### config.mk
export PLATFORM = asap7
export DESIGN_NAME = maluma_issue_queue
export DESIGN_NICKNAME = d
export VERILOG_FILES = /design/src/rtl/maluma_pkg.sv /design/src/rtl/maluma_cmd_fifo.sv /design/src/rtl/maluma_issue_queue.sv
export SDC_FILE = /design/constraint.sdc
export NUM_CORES = 1
export LEC_CHECK = 0
export BUFFER_PORTS_ARGS = -buffer_cell BUFx2_ASAP7_75t_R
export CORE_ASPECT_RATIO = 1.25
export CORE_MARGIN = 1
export CORE_UTILIZATION = 59
export CORNER = BC
export CTS_CLUSTER_SIZE = 28
export DETAILED_ROUTE_END_ITERATION = 6
export PLACE_DENSITY = 0.82
export SYNTH_ARGS = -nofsm -noshare
export SYNTH_HDL_FRONTEND = slang
export SYNTH_SLANG_ARGS = --single-unit
export TNS_END_PERCENT = 5
### constraint.sdc
# times in ps, capacitances in fF
create_clock -name clk -period 250 [get_ports clk]
set_input_delay 12.5 -clock clk [delete_from_list [all_inputs] [get_ports clk]]
set_output_delay 12.5 -clock clk [all_outputs]
set_load 5 [all_outputs]
### src/rtl/maluma_pkg.sv
// Shared definitions for the mALUma issue queue: opcodes, flag layout,
// canonical NaN encodings and the issue FSM state type.
package maluma_pkg;

    localparam logic [2:0] OP_ADD = 3'b000;
    localparam logic [2:0] OP_SUB = 3'b001;
    localparam logic [2:0] OP_MUL = 3'b010;
    localparam logic [2:0] OP_DIV = 3'b011;

    localparam int FLAG_UNDERFLOW = 0;
    localparam int FLAG_OVERFLOW  = 1;
    localparam int FLAG_DIV_ZERO  = 2;
    localparam int FLAG_INVALID   = 3;
    localparam int FLAG_INEXACT   = 4;

    localparam logic [31:0] SP_QNAN = 32'h7FC0_0000;
    localparam logic [31:0] HP_QNAN = 32'h0000_7E00;

    // A hung ALU is reported as an invalid operation producing a quiet NaN.
    localparam logic [4:0] TIMEOUT_FLAGS = 5'(1 << FLAG_INVALID);

    typedef enum logic [1:0] {
        ST_IDLE  = 2'd0,
        ST_ISSUE = 2'd1,
        ST_WAIT  = 2'd2,
        ST_RESP  = 2'd3
    } state_t;

    function automatic logic [31:0] canon_nan(input logic mode_fp);
        return mode_fp ? SP_QNAN : HP_QNAN;
    endfunction

endpackage

### src/rtl/maluma_cmd_fifo.sv
// Small synchronous show-ahead FIFO holding packed commands. Pointers carry
// an extra wrap bit so full and empty are distinguishable without a counter.
module maluma_cmd_fifo #(
    parameter int DEPTH = 4,
    parameter int W     = 8
) (
    input  logic         clk,
    input  logic         rst,
    input  logic         push,
    input  logic [W-1:0] push_data,
    input  logic         pop,
    output logic [W-1:0] head_data,
    output logic         empty,
    output logic         full
);
    localparam int AW = $clog2(DEPTH);

    logic [W-1:0] mem [DEPTH];
    logic [AW:0]  wr_ptr_reg;
    logic [AW:0]  rd_ptr_reg;
    logic         do_push;
    logic         do_pop;

    assign do_push   = push && !full;
    assign do_pop    = pop && !empty;
    assign empty     = (wr_ptr_reg == rd_ptr_reg);
    assign full      = (wr_ptr_reg[AW] != rd_ptr_reg[AW]) &&
                       (wr_ptr_reg[AW-1:0] == rd_ptr_reg[AW-1:0]);
    assign head_data = mem[rd_ptr_reg[AW-1:0]];

    // Storage write; contents need no reset because the pointers gate them.
    always_ff @(posedge clk) begin
        if (do_push) begin
            mem[wr_ptr_reg[AW-1:0]] <= push_data;
        end
    end

    // Pointer advance with synchronous reset discarding any queued entries.
    always_ff @(posedge clk) begin
        if (rst) begin
            wr_ptr_reg <= '0;
            rd_ptr_reg <= '0;
        end else begin
            if (do_push) wr_ptr_reg <= wr_ptr_reg + 1'b1;
            if (do_pop)  rd_ptr_reg <= rd_ptr_reg + 1'b1;
        end
    end

endmodule

### src/rtl/maluma_issue_queue.sv
// Issue queue in front of the mALUma FP ALU: buffers commands, issues one at
// a time, returns tagged results with sticky exception flags and a watchdog.
module maluma_issue_queue
    import maluma_pkg::*;
#(
    parameter int DEPTH          = 4,
    parameter int TAG_W          = 4,
    parameter int TIMEOUT_CYCLES = 64
) (
    input  logic             clk,
    input  logic             rst,
    input  logic             cmd_valid,
    output logic             cmd_ready,
    input  logic [31:0]      cmd_a,
    input  logic [31:0]      cmd_b,
    input  logic [2:0]       cmd_op,
    input  logic             cmd_mode,
    input  logic             cmd_round,
    input  logic [TAG_W-1:0] cmd_tag,
    output logic             alu_start,
    output logic [31:0]      alu_op_a,
    output logic [31:0]      alu_op_b,
    output logic [2:0]       alu_op_code,
    output logic             alu_mode_fp,
    output logic             alu_round_mode,
    input  logic [31:0]      alu_result,
    input  logic             alu_valid_out,
    input  logic [4:0]       alu_flags,
    output logic             rsp_valid,
    input  logic             rsp_ready,
    output logic [31:0]      rsp_result,
    output logic [4:0]       rsp_flags,
    output logic [TAG_W-1:0] rsp_tag,
    output logic             rsp_timeout,
    output logic [4:0]       sticky_flags,
    input  logic             sticky_clr,
    output logic             busy
);
    localparam int CMD_W = TAG_W + 2 + 3 + 64;
    localparam int CNT_W = $clog2(TIMEOUT_CYCLES) + 1;

    logic [CMD_W-1:0] push_data;
    logic [CMD_W-1:0] head_data;
    logic             fifo_empty;
    logic             fifo_full;
    logic             fifo_pop;
    logic [31:0]      a_store;
    logic [31:0]      b_store;
    state_t           state_reg;
    state_t           state_next;
    logic [CNT_W-1:0] wait_cnt_reg;
    logic [TAG_W-1:0] tag_reg;
    logic             timed_out;
    logic             rsp_fire;

    // Half-precision operands live in the low half; the upper half is zeroed on entry.
    assign a_store   = cmd_mode ? cmd_a : {16'h0000, cmd_a[15:0]};
    assign b_store   = cmd_mode ? cmd_b : {16'h0000, cmd_b[15:0]};
    assign push_data = {cmd_tag, cmd_round, cmd_mode, cmd_op, b_store, a_store};

    assign cmd_ready = !fifo_full;
    assign fifo_pop  = (state_reg == ST_IDLE) && !fifo_empty;
    assign timed_out = (wait_cnt_reg == CNT_W'(TIMEOUT_CYCLES - 1));
    assign rsp_fire  = rsp_valid && rsp_ready;
    assign busy      = !fifo_empty || (state_reg != ST_IDLE);

    maluma_cmd_fifo #(
        .DEPTH (DEPTH),
        .W     (CMD_W)
    ) u_fifo (
        .clk       (clk),
        .rst       (rst),
        .push      (cmd_valid),
        .push_data (push_data),
        .pop       (fifo_pop),
        .head_data (head_data),
        .empty     (fifo_empty),
        .full      (fifo_full)
    );

    // State register.
    always_ff @(posedge clk) begin
        if (rst) state_reg <= ST_IDLE;
        else     state_reg <= state_next;
    end

    // Next-state selection; valid_out is only honoured once in WAIT.
    always_comb begin
        state_next = state_reg;
        case (state_reg)
            ST_IDLE:  if (!fifo_empty) state_next = ST_ISSUE;
            ST_ISSUE: state_next = ST_WAIT;
            ST_WAIT:  if (alu_valid_out || timed_out) state_next = ST_RESP;
            ST_RESP:  if (rsp_ready) state_next = ST_IDLE;
            default:  state_next = ST_IDLE;
        endcase
    end

    // Registered ALU drive, watchdog counter and response capture.
    always_ff @(posedge clk) begin
        if (rst) begin
            alu_start      <= 1'b0;
            alu_op_a       <= '0;
            alu_op_b       <= '0;
            alu_op_code    <= '0;
            alu_mode_fp    <= 1'b0;
            alu_round_mode <= 1'b0;
            tag_reg        <= '0;
            wait_cnt_reg   <= '0;
            rsp_valid      <= 1'b0;
            rsp_result     <= '0;
            rsp_flags      <= '0;
            rsp_tag        <= '0;
            rsp_timeout    <= 1'b0;
        end else begin
            alu_start <= 1'b0;
            case (state_reg)
                ST_IDLE: begin
                    if (!fifo_empty) begin
                        alu_op_a       <= head_data[31:0];
                        alu_op_b       <= head_data[63:32];
                        alu_op_code    <= head_data[66:64];
                        alu_mode_fp    <= head_data[67];
                        alu_round_mode <= head_data[68];
                        tag_reg        <= head_data[CMD_W-1:69];
                        alu_start      <= 1'b1;
                    end
                end
                ST_ISSUE: wait_cnt_reg <= '0;
                ST_WAIT: begin
                    if (alu_valid_out) begin
                        rsp_result  <= alu_mode_fp ? alu_result : {16'h0000, alu_result[15:0]};
                        rsp_flags   <= alu_flags;
                        rsp_tag     <= tag_reg;
                        rsp_timeout <= 1'b0;
                        rsp_valid   <= 1'b1;
                    end else if (timed_out) begin
                        rsp_result  <= canon_nan(alu_mode_fp);
                        rsp_flags   <= TIMEOUT_FLAGS;
                        rsp_tag     <= tag_reg;
                        rsp_timeout <= 1'b1;
                        rsp_valid   <= 1'b1;
                    end else begin
                        wait_cnt_reg <= wait_cnt_reg + CNT_W'(1);
                    end
                end
                ST_RESP: if (rsp_ready) rsp_valid <= 1'b0;
                default: ;
            endcase
        end
    end

    // Sticky exception flags; a clear coinciding with a handshake keeps that response's flags.
    always_ff @(posedge clk) begin
        if (rst)                       sticky_flags <= '0;
        else if (rsp_fire && sticky_clr) sticky_flags <= rsp_flags;
        else if (rsp_fire)             sticky_flags <= sticky_flags | rsp_flags;
        else if (sticky_clr)           sticky_flags <= '0;
    end

endmodule

==> results of run 1 <==
## where the power goes
group / switching (µW) / internal (µW) / leakage, µW
registers: 649 / 4410 / 0.0669
logic: 2480 / 2350 / 0.135
clock network: 906 / 945 / 0.00855
total: 4030 / 7710 / 0.210
## layout make-up
class,instances,area [µm²]
repair buffers,758,58.17
clock inverters,4,0.5686
inverters,323,14.16
well taps,182,5.307
flip-flops and latches,429,125.2
multi-input cells,1323,131.9
clock buffers,35,8.471
fillers,2344,139.2
## worst min path at each step
stage,from,endpoint,depth (start not counted)
after CTS,cmd_a[24],u_fifo.mem[1][24]$_DFFE_PP_,7
after floorplan,alu_flags[0],rsp_flags[0]$_SDFFE_PP0P_,1
final,cmd_a[21],u_fifo.mem[2][21]$_DFFE_PP_,7
after detailed placement,alu_result[7],rsp_result[7]$_SDFFE_PP0P_,2
after global routing,alu_result[16],rsp_result[16]$_SDFFE_PP0P_,6
after global placement,alu_result[15],rsp_result[15]$_SDFFE_PP0P_,2
## metal layers
metal	share of wire, %	wire length, µm
M7	0	0
M6	0	0
M5	2.9	195
M4	9.2	609
M3	53	3518
M2	35	2297
## per-stage QoR
step / util (%) / total power, µW
2_1_floorplan: - / 8945
3_3_place_gp: 62.37 / 9617
3_5_place_dp: 62.37 / 9684
4_1_cts: 71.18 / 11700
5_1_grt: 71.18 / 12070
6_report: 71.18 / 11740
## logic make-up after synthesis
group / Yosys count
AOI/OAI and AO/OA: 598
buffers and inverters: 531
xor gates and xnor gates: 9
and+or+nand+nor: 716
DFF: 429
## layout by cell type (no fill, tap or decap), types with 2 or more instances in the layout
cell | synthesis | layout
AND3x2_ASAP7_75t_R | 0 | 3
AO21x1_ASAP7_75t_R | 120 | 120
BUFx4f_ASAP7_75t_R | 3 | 4
OA211x2_ASAP7_75t_R | 158 | 158
OAI22x1_ASAP7_75t_R | 5 | 5
NOR2x1_ASAP7_75t_R | 83 | 83
INVx1_ASAP7_75t_R | 323 | 321
BUFx24_ASAP7_75t_R | 0 | 2
BUFx16f_ASAP7_75t_R | 0 | 20
AO32x1_ASAP7_75t_R | 14 | 14
AND4x1_ASAP7_75t_R | 3 | 3
BUFx12_ASAP7_75t_R | 0 | 3
OA21x2_ASAP7_75t_R | 159 | 159
OR4x1_ASAP7_75t_R | 166 | 166
BUFx8_ASAP7_75t_R | 0 | 3
OR2x2_ASAP7_75t_R | 12 | 12
DFFHQNx1_ASAP7_75t_R | 429 | 425
OR3x1_ASAP7_75t_R | 120 | 120
NAND2x1_ASAP7_75t_R | 259 | 259
INVx2_ASAP7_75t_R | 0 | 2
AND2x2_ASAP7_75t_R | 9 | 9
AO31x2_ASAP7_75t_R | 2 | 2
OAI21x1_ASAP7_75t_R | 126 | 126
DFFHQNx2_ASAP7_75t_R | 0 | 3
AND5x1_ASAP7_75t_R | 7 | 7
XNOR2x2_ASAP7_75t_R | 6 | 6
BUFx2_ASAP7_75t_R | 178 | 699
AOI21x1_ASAP7_75t_R | 6 | 6
BUFx3_ASAP7_75t_R | 25 | 40
BUFx6f_ASAP7_75t_R | 2 | 22
INVx3_ASAP7_75t_R | 0 | 3
AND3x1_ASAP7_75t_R | 50 | 47
OA31x2_ASAP7_75t_R | 3 | 3
XOR2x2_ASAP7_75t_R | 3 | 3
AO221x1_ASAP7_75t_R | 3 | 3
OR5x1_ASAP7_75t_R | 4 | 4
## critical path: stages (launching register included)
cell                  delay (ps)
DFFHQNx2_ASAP7_75t_R          51
BUFx3_ASAP7_75t_R             32
AND3x1_ASAP7_75t_R            22
OA31x2_ASAP7_75t_R            30
BUFx3_ASAP7_75t_R             39
NOR2x1_ASAP7_75t_R            15
AO21x1_ASAP7_75t_R            18
BUFx2_ASAP7_75t_R             14
==> results.md, run 1 <==
* Result of the run: finished, final reports clean
* Final std cell area, no fill at 343.7 µm²
* Count of standard-cell rows at 91
* Number of cells in the design after placement at 2,556
* Yosys cell types at 33
* Number of gates given a new drive strength after cts at 0
* Share of flip-flops with an asynchronous set or reset after synthesis at 0%
* Parity-gate share of the synthesized area counting xor and xnor cells at 0.5032%
* Initial cell density of the core at 59.40%
* First DRT Iteration DRCs at 454
* Pwr Density at 34,140 mW/mm²
* Post-CTS setup buffer count at 0
* Highest attainable clock frequency at 4097 MHz
* Data required, critical path at 314 ps
* Clock tree root buffer cell: BUFx8_ASAP7_75t_R
* Final weighted congestion in routability-driven placement at 0.5646
* Dpl cell area at 301.2 µm²
* WL per Instance at 2.168 µm
* Worst hold margin at 1.703 ps
* Lkg Pwr at 0.2105 µW
* H-Tree Level Count at 1
* Register-to-register setup slack at 6 ps
* Most numerous cell in the Yosys netlist: DFFHQNx1_ASAP7_75t_R
* Period utilisation layout at 97.63%
* Total of endpoints with negative setup slack in the final report at 0
* Main combinational cell family by area after synthesis: simple AND/OR/NAND/NOR gates
* Class of the tightest hold or removal check: in2reg
* Via count of the first global-routing pass at 21,650
* Flop and latch count out of synthesis at 429
* Max Transition Viols Final at 0
* Area of the die at 579.0 µm²
* Net count, final at 2,973
* CTS hold repair buffers at 459
* DP HPWL at 3.890 mm
* Later-pin clock latency in the skew report at 73 ps
* Count of max-cap constraint violations at 0
* Layout cell share with drive strength beyond 1 at 40.39%
* Clock-pin slew on the worst setup and hold paths at 19 ps
* Ratio of routed vias to standard cells at 7.415
* Mean instance size in the synthesized netlist at 0.1257 µm²
* RSZ-0062 raised after global routing: false
* Congestion Overflow GR at 0
* Worst reg-to-reg path cell count at 7
* Nature of the critical path endpoint: flip-flop
* Vertical die dimension at 26.65 µm
* Launching element type of the critical path: flip-flop
* Adder-cell share of the synthesized area at 0%
* Number of buffers created by CTS at 22
* Post-synth top area share at 43.61%
* Crit path time final at 244.1 ps
* Mapped Nets at 2,399
* Post-route clock skew at 8.717 ps
* DR DRC count at 0
* Area share of and/or/nand/nor cells after synthesis at 22.86%
* Synth-to-layout area growth at 19.82%
* Antenna diodes at 0
* Final Hold Violating Endpoints at 0
* Global-route wire length before repair at 10.55 mm
* End of the worst register-to-register path: u_fifo.mem[0][8]$_DFFE_PP_
* Total number of vias at 22,650
* Standard cell core area at 482.9 µm²
* Horizontal extent of the die at 21.72 µm
* Maximum ir drop on the vdd rail at 14.82 mV
* Final total negative setup slack at 0 ps
* Crit path kind: reg2reg
* Launch instance of the worst register-to-register path: u_fifo.wr_ptr_reg[1]$_SDFFE_PP0P_
* Cell types with the highest counts after synthesis: DFFHQNx1_ASAP7_75t_R (429), INVx1_ASAP7_75t_R (323), NAND2x1_ASAP7_75t_R (259), BUFx2_ASAP7_75t_R (178), OR4x1_ASAP7_75t_R (166)
* Part of the Yosys area used for sequential elements at 43.61%
* Worst setup slack before clock tree synthesis at 24.60 ps
* M3 Track Usage GR at 30.87%
* Drt pass-1 iters at 4
* Final antenna-violating net count at 0
* I/O pin cnt at 236
* Post-route insts no fill at 3,054
* Top_reg_cell synth: DFFHQNx1_ASAP7_75t_R
* Maximum clock insertion buffer count at 3
* Cell taking the most area after synthesis: DFFHQNx1_ASAP7_75t_R
* Maximum number of pins on one net before global-route repair at 100
* Routing usage on M4 at 1.952%
* I/O Buffers at 235
* Worst slew margin relative to its limit at 43.66%
* Worst-margin pin slew at 180.3 ps
* Crit path launch: u_fifo.wr_ptr_reg[1]$_SDFFE_PP0P_
* Synthesized-area fraction occupied by ao, oa, aoi and oai cells at 22.60%
* Worst EP arrival at 308 ps
* CP max FO at 31
* Minimum setup slack in the final design at 5.920 ps
* Largest register FFs at 292
* CTS tree: built
* Final wirelength at 6.621 mm
* Crit path to: u_fifo.mem[0][8]$_DFFE_PP_
* Overall global routing resource usage at 13.54%
* Synthesized netlist cell count at 2,283
* Global routing usage on M2 at 29.55%
* Top Usage Layer GRT: M3
* Dominant cells by area after synthesis: DFFHQNx1_ASAP7_75t_R (44%), NAND2x1_ASAP7_75t_R (7.9%), OA211x2_ASAP7_75t_R (6.4%)
* Count of clock tree sinks at 429
* Synthesis warning total at 1
* Post-synthesis instance area at 286.9 µm²
No activity file was read; power rests on OpenSTA's default activity.
==> inputs of run 2 (changes only) <==
Settings changed: CORE_UTILIZATION 59 to 30, PLACE_DENSITY 0.82 to default.
==> run 2 against run 1 <==
First-iteration DRC count up 4.6%. Sequential share of layout area down 1.3 points. Die area up 87%. Clock skew down 0.41 ps. Hold slack better by 2.4 ps. Clock-buffer cell count down 1. Largest power group unchanged. Highest routed layer is now M7.
==> results.md, run 2 (same netlist as run 1, synthesis figures left out) <==
* Result of the run: finished, final reports clean
* Number of buffers created by CTS at 24 (+9.1%)
* Minimum setup slack in the final design at 15.83 ps (+9.906 ps)
* Layout cell share with drive strength beyond 1 at 42.10% (+1.7 points)
* Crit path time final at 234.2 ps (-9.906 ps)
* Final total negative setup slack at 0 ps (unchanged)
* Worst setup slack before clock tree synthesis at 24.09 ps (-0.5069 ps)
* Top Usage Layer GRT: M2
* Final wirelength at 7.187 mm (+8.5%)
* Crit path kind: reg2reg
* End of the worst register-to-register path: alu_op_a[23]$_SDFFE_PP0P_
* Global-route wire length before repair at 11.16 mm (+5.8%)
* Number of gates given a new drive strength after cts at 0 (unchanged)
* Register-to-register setup slack at 16 ps (+10 ps)
* Maximum ir drop on the vdd rail at 11.56 mV (-22%)
* M3 Track Usage GR at 16.94% (-14 points)
* Launch instance of the worst register-to-register path: u_fifo.rd_ptr_reg[1]$_SDFFE_PP0P_
* Sequential standard cell area at 125.2 µm² (about the same)
* WL per Instance at 2.195 µm (+1.2%)
* Ratio of routed vias to standard cells at 6.932 (-6.5%)
* CTS tree: built
* Most frequent standard cell in the layout excluding fill and tap cells: BUFx2_ASAP7_75t_R
* Post-CTS setup buffer count at 0 (unchanged)
* Multi-input combinational cell area at 131.9 µm² (unchanged)
* DP HPWL at 4.585 mm (+18%)
* Horizontal extent of the die at 29.66 µm (+37%)
* Worst slew margin relative to its limit at 43.12% (-0.54 points)
* Count of clock tree sinks at 429 (unchanged)
* I/O Buffers at 235 (unchanged)
* Total of endpoints with negative setup slack in the final report at 0 (unchanged)
* Clock-pin slew on the worst setup and hold paths at 20 ps (about the same)
* Drt pass-1 iters at 5 (+1)
* Vertical die dimension at 36.57 µm (+37%)
* Final Hold Violating Endpoints at 0 (unchanged)
* Class of the tightest hold or removal check: in2reg
* Standard cell core area at 946.2 µm² (+96%)
* Post-route insts no fill at 3,275 (+7.2%)
* Worst-margin pin slew at 182.0 ps (+1.737 ps)
* Worst hold margin at 4.070 ps (+2.367 ps)
* Area of the die at 0.001085 mm² (+87%)
* Fill cell instance count of the final layout at 4,481 (+91%)
* Worst EP arrival at 298 ps (-9 ps)
* Via count of the first global-routing pass at 21,590 (-0.31%)
* Maximum number of pins on one net before global-route repair at 104 (+4.0%)
* Clock tree root buffer cell: BUFx8_ASAP7_75t_R
* Routing usage on M4 at 1.198% (-0.75 points)
* Period utilisation layout at 93.67% (-4.0 points)
* Post-route clock skew at 8.308 ps (-0.4090 ps)
* DR DRC count at 0 (unchanged)
* Antenna diodes at 0 (unchanged)
* Final std cell area, no fill at 356.0 µm² (+3.6%)
* Number of cells in the design after placement at 2,705 (+5.8%)
* Count of standard-cell rows at 127 (+40%)
* Total number of vias at 22,700 (+0.26%)
* CP max FO at 84 (+170%)
* Launching element type of the critical path: flip-flop
* CTS hold repair buffers at 527 (+15%)
* Hold Path End: u_fifo.mem[1][18]$_DFFE_PP_
* Nature of the critical path endpoint: flip-flop
* Net count, final at 3,057 (+2.8%)
* Most used cells in the layout excluding fill and tap cells: BUFx2_ASAP7_75t_R (764), DFFHQNx1_ASAP7_75t_R (425), INVx1_ASAP7_75t_R (321)
* Highest attainable clock frequency at 4270 MHz (+4.2%)
* Synth-to-layout area growth at 24.11%
* Data required, critical path at 314 ps (about the same)
* Maximum clock insertion buffer count at 3 (unchanged)
* Max Transition Viols Final at 0 (unchanged)
* First DRT Iteration DRCs at 475 (+4.6%)
* Startpoint of the tightest hold check path: cmd_a[18]
* Worst reg-to-reg path cell count at 5 (-2)
* I/O pin cnt at 236 (unchanged)
* Final antenna-violating net count at 0 (unchanged)
* Largest register FFs at 292 (unchanged)
* Pwr Density at 33,850 mW/mm² (-0.87%)
* H-Tree Level Count at 1 (unchanged)
* Lkg Pwr at 0.2172 µW (+3.2%)
* Count of max-cap constraint violations at 0 (unchanged)
* RSZ-0062 raised after global routing: false
* Congestion Overflow GR at 0 (unchanged)
* Global routing usage on M2 at 17.39% (-12 points)
* Overall global routing resource usage at 7.764% (-5.8 points)
* Initial cell density of the core at 30.32% (-29 points)
* Dpl cell area at 306.6 µm² (+1.8%)
* Final weighted congestion in routability-driven placement at 0.5481 (-2.9%)
* Number of instances on the worst hold path at 7 (unchanged)
* Later-pin clock latency in the skew report at 75 ps (+2 ps)
run 2: changes by cell type in the layout (fill, tap and decap cells not counted), sizes merged:
cell | before | now
INV | 326 | 329
CKINVDC | 1 | 2
BUF | 793 | 874
run 2: how the worst max path moves through the flow:
stage	from	end	slack, ps	cells after the start
6_report	u_fifo.rd_ptr_reg[1]$_SDFFE_PP0P_	alu_op_a[23]$_SDFFE_PP0P_	16	5
5_1_grt	u_fifo.wr_ptr_reg[0]$_SDFFE_PP0P_	busy	6	3
4_1_cts	u_fifo.wr_ptr_reg[0]$_SDFFE_PP0P_	busy	8	3
3_5_place_dp	u_fifo.wr_ptr_reg[0]$_SDFFE_PP0P_	u_fifo.mem[2][12]$_DFFE_PP_	24	4
3_3_place_gp	u_fifo.wr_ptr_reg[0]$_SDFFE_PP0P_	u_fifo.mem[2][13]$_DFFE_PP_	28	4
2_1_floorplan	wait_cnt_reg[0]$_SDFFE_PP0P_	rsp_result[27]$_SDFFE_PP0P_	42	6
run 2: layer usage:
| metal | part of all wire (%) | wire (µm) |
|---|---|---|
| M5 | 3.1 | 225 |
| M4 | 7.3 | 526 |
| M6 | 0.070 | 5 |
| M2 | 39 | 2790 |
| M7 | 0.070 | 5 |
| M3 | 51 | 3634 |
run 2: power breakdown:
part / internal, µW / total (µW) / switching [µW]
clock network: 1110 / 2110 / 991
registers: 4410 / 5060 / 645
logic: 2380 / 4890 / 2510
run 2: layout make-up:
cell class,count,share of cell area [%]
Timing Repair Buffer,840,18.15
Clock inverter,8,0.3686
Clock buffer,34,2.691
Tap cell,318,2.605
Multi-Input combinational cell,1323,37.05
Inverter,323,3.976
Sequential cell,429,35.16
run 2: worst max-delay path, cell delays in order, from the launching register on:
cell and delay [ps]:
DFFHQNx3_ASAP7_75t_R 56, BUFx6f_ASAP7_75t_R 29, NAND2x1_ASAP7_75t_R 32, OA211x2_ASAP7_75t_R 25, AO21x1_ASAP7_75t_R 12, OA211x2_ASAP7_75t_R 18
run 2: stage by stage:
stage,util [%],power (µW)
final,37.63,12050
after global routing,37.63,12440
after CTS,37.62,12100
after detailed placement,32.41,9770
after global placement,32.41,9731
after floorplan,-,8945
==> inputs of run 3 (changes only) <==
Clock period 250 ps to 205 ps, I/O delays scaled along.
==> run 3 against run 2 <==
The run now ends with setup timing unresolved. Combinational power increased by 28%. Worst setup slack got worse by 47 ps. Power increased by 25%. Sequential share of layout area decreased by 0.92 points. Clock skew increased by 1.8 ps. Design area increased by 2.7%. Critical path depth increased by 2. First-iteration DRC count decreased by 18%. Sequential power increased by 22%. Final cell count increased by 1.0%. Clock power increased by 25%. Largest power group is now combinational cells.
==> results.md, run 3 (same netlist as run 1, synthesis figures left out) <==
* Result of the run: finished, violations left
* Violations in the final reports: setup timing
* H-Tree Level Count at 1 (unchanged)
* Post-route clock skew at 10.11 ps (+1.801 ps)
* RSZ-0062 raised after global routing: true
* Later-pin clock latency in the skew report at 76 ps (about the same)
* Number of buffers created by CTS at 24 (unchanged)
* Minimum setup slack in the final design at -30.85 ps (-46.68 ps)
* Final Hold Violating Endpoints at 0 (unchanged)
* Antenna diodes at 0 (unchanged)
* Count of clock tree sinks at 429 (unchanged)
* Pwr Density at 41,200 mW/mm² (+22%)
* DR DRC count at 0 (unchanged)
* Standard cell core area at 946.2 µm² (unchanged)
* Area of the die at 0.001085 mm² (unchanged)
* Global-route wire length before repair at 11.35 mm (+1.7%)
* Crit path time final at 235.8 ps (+1.676 ps)
* Most common cell on crit path: BUFx12f_ASAP7_75t_R
* Congestion Overflow GR at 0 (unchanged)
* Synth-to-layout area growth at 27.46%
* Initial cell density of the core at 30.32% (unchanged)
* Period utilisation layout at 115.0% (+21 points)
* Cell-by-cell listing of the critical path: BUFx6f, BUFx12f, BUFx12f, NAND2x2, OA211x2, OR3x1, AND3x1
* I/O Buffers at 235 (unchanged)
* I/O pin cnt at 236 (unchanged)
* Final weighted congestion in routability-driven placement at 0.5538 (+1.0%)
* Maximum ir drop on the vdd rail at 12.47 mV (+7.9%)
* Launching element type of the critical path: flip-flop
* Most frequent standard cell in the layout excluding fill and tap cells: BUFx2_ASAP7_75t_R
* Max Transition Viols Final at 0 (unchanged)
* Nature of the critical path endpoint: flip-flop
* Cell type of the slowest stage on the worst timing path: DFFHQNx3_ASAP7_75t_R
* DP HPWL at 4.833 mm (+5.4%)
* Lkg Pwr at 0.2310 µW (+6.3%)
* Clock tree root buffer cell: BUFx8_ASAP7_75t_R
* Ratio of routed vias to standard cells at 6.888 (-0.63%)
* Net count, final at 3,089 (+1.0%)
* Highest attainable clock frequency at 4240 MHz (-0.71%)
* Data required, critical path at 267 ps (-47 ps)
* Clock-pin slew on the worst setup and hold paths at 15 ps (-5 ps)
* WL per Instance at 2.222 µm (+1.2%)
* Worst-margin pin slew at 137.8 ps (-44.23 ps)
* Final antenna-violating net count at 0 (unchanged)
* Total number of vias at 22,790 (+0.40%)
* Final design utilization at 38.64% (+1.0 points)
* CP max FO at 43 (-49%)
* Via count of the first global-routing pass at 21,820 (+1.1%)
* Worst hold margin at 4.060 ps (-0.01022 ps)
* Maximum clock insertion buffer count at 3 (unchanged)
* Most used cells in the layout excluding fill and tap cells: BUFx2_ASAP7_75t_R (738), DFFHQNx1_ASAP7_75t_R (424), INVx1_ASAP7_75t_R (320)
* Overall global routing resource usage at 7.881% (+0.12 points)
* Worst EP arrival at 298 ps (about the same)
* Vertical die dimension at 36.57 µm (unchanged)
* Total of endpoints with negative setup slack in the final report at 288 (+288)
* Layout cell share with drive strength beyond 1 at 43.43% (+1.3 points)
* Count of standard-cell rows at 127 (unchanged)
* First DRT Iteration DRCs at 389 (-18%)
* Crit path largest cell delay at 52 ps (-5 ps)
* Horizontal extent of the die at 29.66 µm (unchanged)
* Largest register FFs at 292 (unchanged)
* Drt pass-1 iters at 4 (-1)
* Final wirelength at 7.352 mm (+2.3%)
* Class of the tightest hold or removal check: in2reg
* Worst slew margin relative to its limit at 56.94% (+14 points)
* CTS tree: built
* Crit path kind: reg2reg
* Maximum number of pins on one net before global-route repair at 92 (-12%)
* Count of max-cap constraint violations at 0 (unchanged)
==> run 3: cell types whose count changed in the layout (fill, tap and decap cells not counted), moves of 2 or more <==
cell                 before  now
NAND2x1_ASAP7_75t_R     259  242
BUFx3_ASAP7_75t_R        48   56
BUFx10_ASAP7_75t_R        0    3
BUFx2_ASAP7_75t_R       764  738
BUFx24_ASAP7_75t_R        4    6
BUFx4f_ASAP7_75t_R        3    7
NAND2x2_ASAP7_75t_R       0   17
INVx5_ASAP7_75t_R         6    1
BUFx12f_ASAP7_75t_R       0    9
BUFx6f_ASAP7_75t_R       27   62
BUFx12_ASAP7_75t_R        3    5
BUFx16f_ASAP7_75t_R      22   24
==> run 3: area by class of cell <==
class | instances | area, µm²
sequential | 429 | 125.2
multi-input combinational | 1323 | 132.9
timing repair buffer | 872 | 73.00
clock buffer | 41 | 10.54
fill | 4404 | 580.5
clock inverter | 3 | 0.5686
inverter | 323 | 14.17
tap | 318 | 9.273
==> run 3: path summary, 6_finish.rpt <==
| path | start | to | slack [ps] | cells past startpoint |
|---|---|---|---|---|
| setup / recovery | u_fifo.rd_ptr_reg[1]$_SDFFE_PP0P_ | tag_reg[3]$_SDFFE_PP0P_ | -31 | 7 |
| hold / removal | alu_result[13] | rsp_result[13]$_SDFFE_PP0P_ | 4 | 6 |
| setup reg to reg | u_fifo.rd_ptr_reg[1]$_SDFFE_PP0P_ | tag_reg[3]$_SDFFE_PP0P_ | -31 | 7 |
| hold reg to reg | u_fifo.mem[3][52]$_DFFE_PP_ | u_fifo.mem[3][52]$_DFFE_PP_ | 35 | 1 |
==> run 3: layer usage <==
layer	vias up	routed length, µm	share of wire, %	track usage, %
M7	-	0	0	0
M1	9061	-	-	-
M6	0	0	0	0
M4	188	519	7.1	1.300
M2	12410	2890	39	17.93
M3	1135	3694	50	16.88
M5	0	248	3.4	1.950
==> run 3: repair_timing <==
action / in CTS / in global routing
endpoints found under the setup margin: 118 / 365
pin swaps: 23 / 75
hold buffers: 502 / 1
cloned: 0 / 3
setup buffers: 7 / 5
gates resized for setup: 35 / 37
endpoints found under the hold margin: 347 / 1
==> run 3: power breakdown <==
| group | internal, µW | switching [µW] | total, µW |
|---|---|---|---|
| logic | 3100 | 3150 | 6250 |
| registers | 5380 | 800 | 6180 |
| clock network | 1450 | 1180 | 2630 |
| total | 9930 | 5130 | 15100 |
==> run 3: stage by stage <==
stage	cell area [µm²]	std cells	setup WS, ps	total power (µW)	TNS, ps
3_3_place_gp	312.8	2747	-2.259	12040	-33.66
6_report	365.7	3309	-30.85	15060	-2478
5_1_grt	365.7	3309	-26.33	15540	-3436
2_1_floorplan	286.9	2283	-2.206	10910	-22.60
4_1_cts	362.5	3300	-22.92	15010	-1658
3_5_place_dp	312.8	2747	-4.319	12090	-144.9
==> run 3: critical path, delay by kind of cell, from the launching register on <==
family | cells | cell delay [ps]
AO/OA/AOI/OAI | 1 | 22
AND/OR/NAND/NOR | 3 | 54
buffers and inverters | 3 | 50
flip-flops | 1 | 52
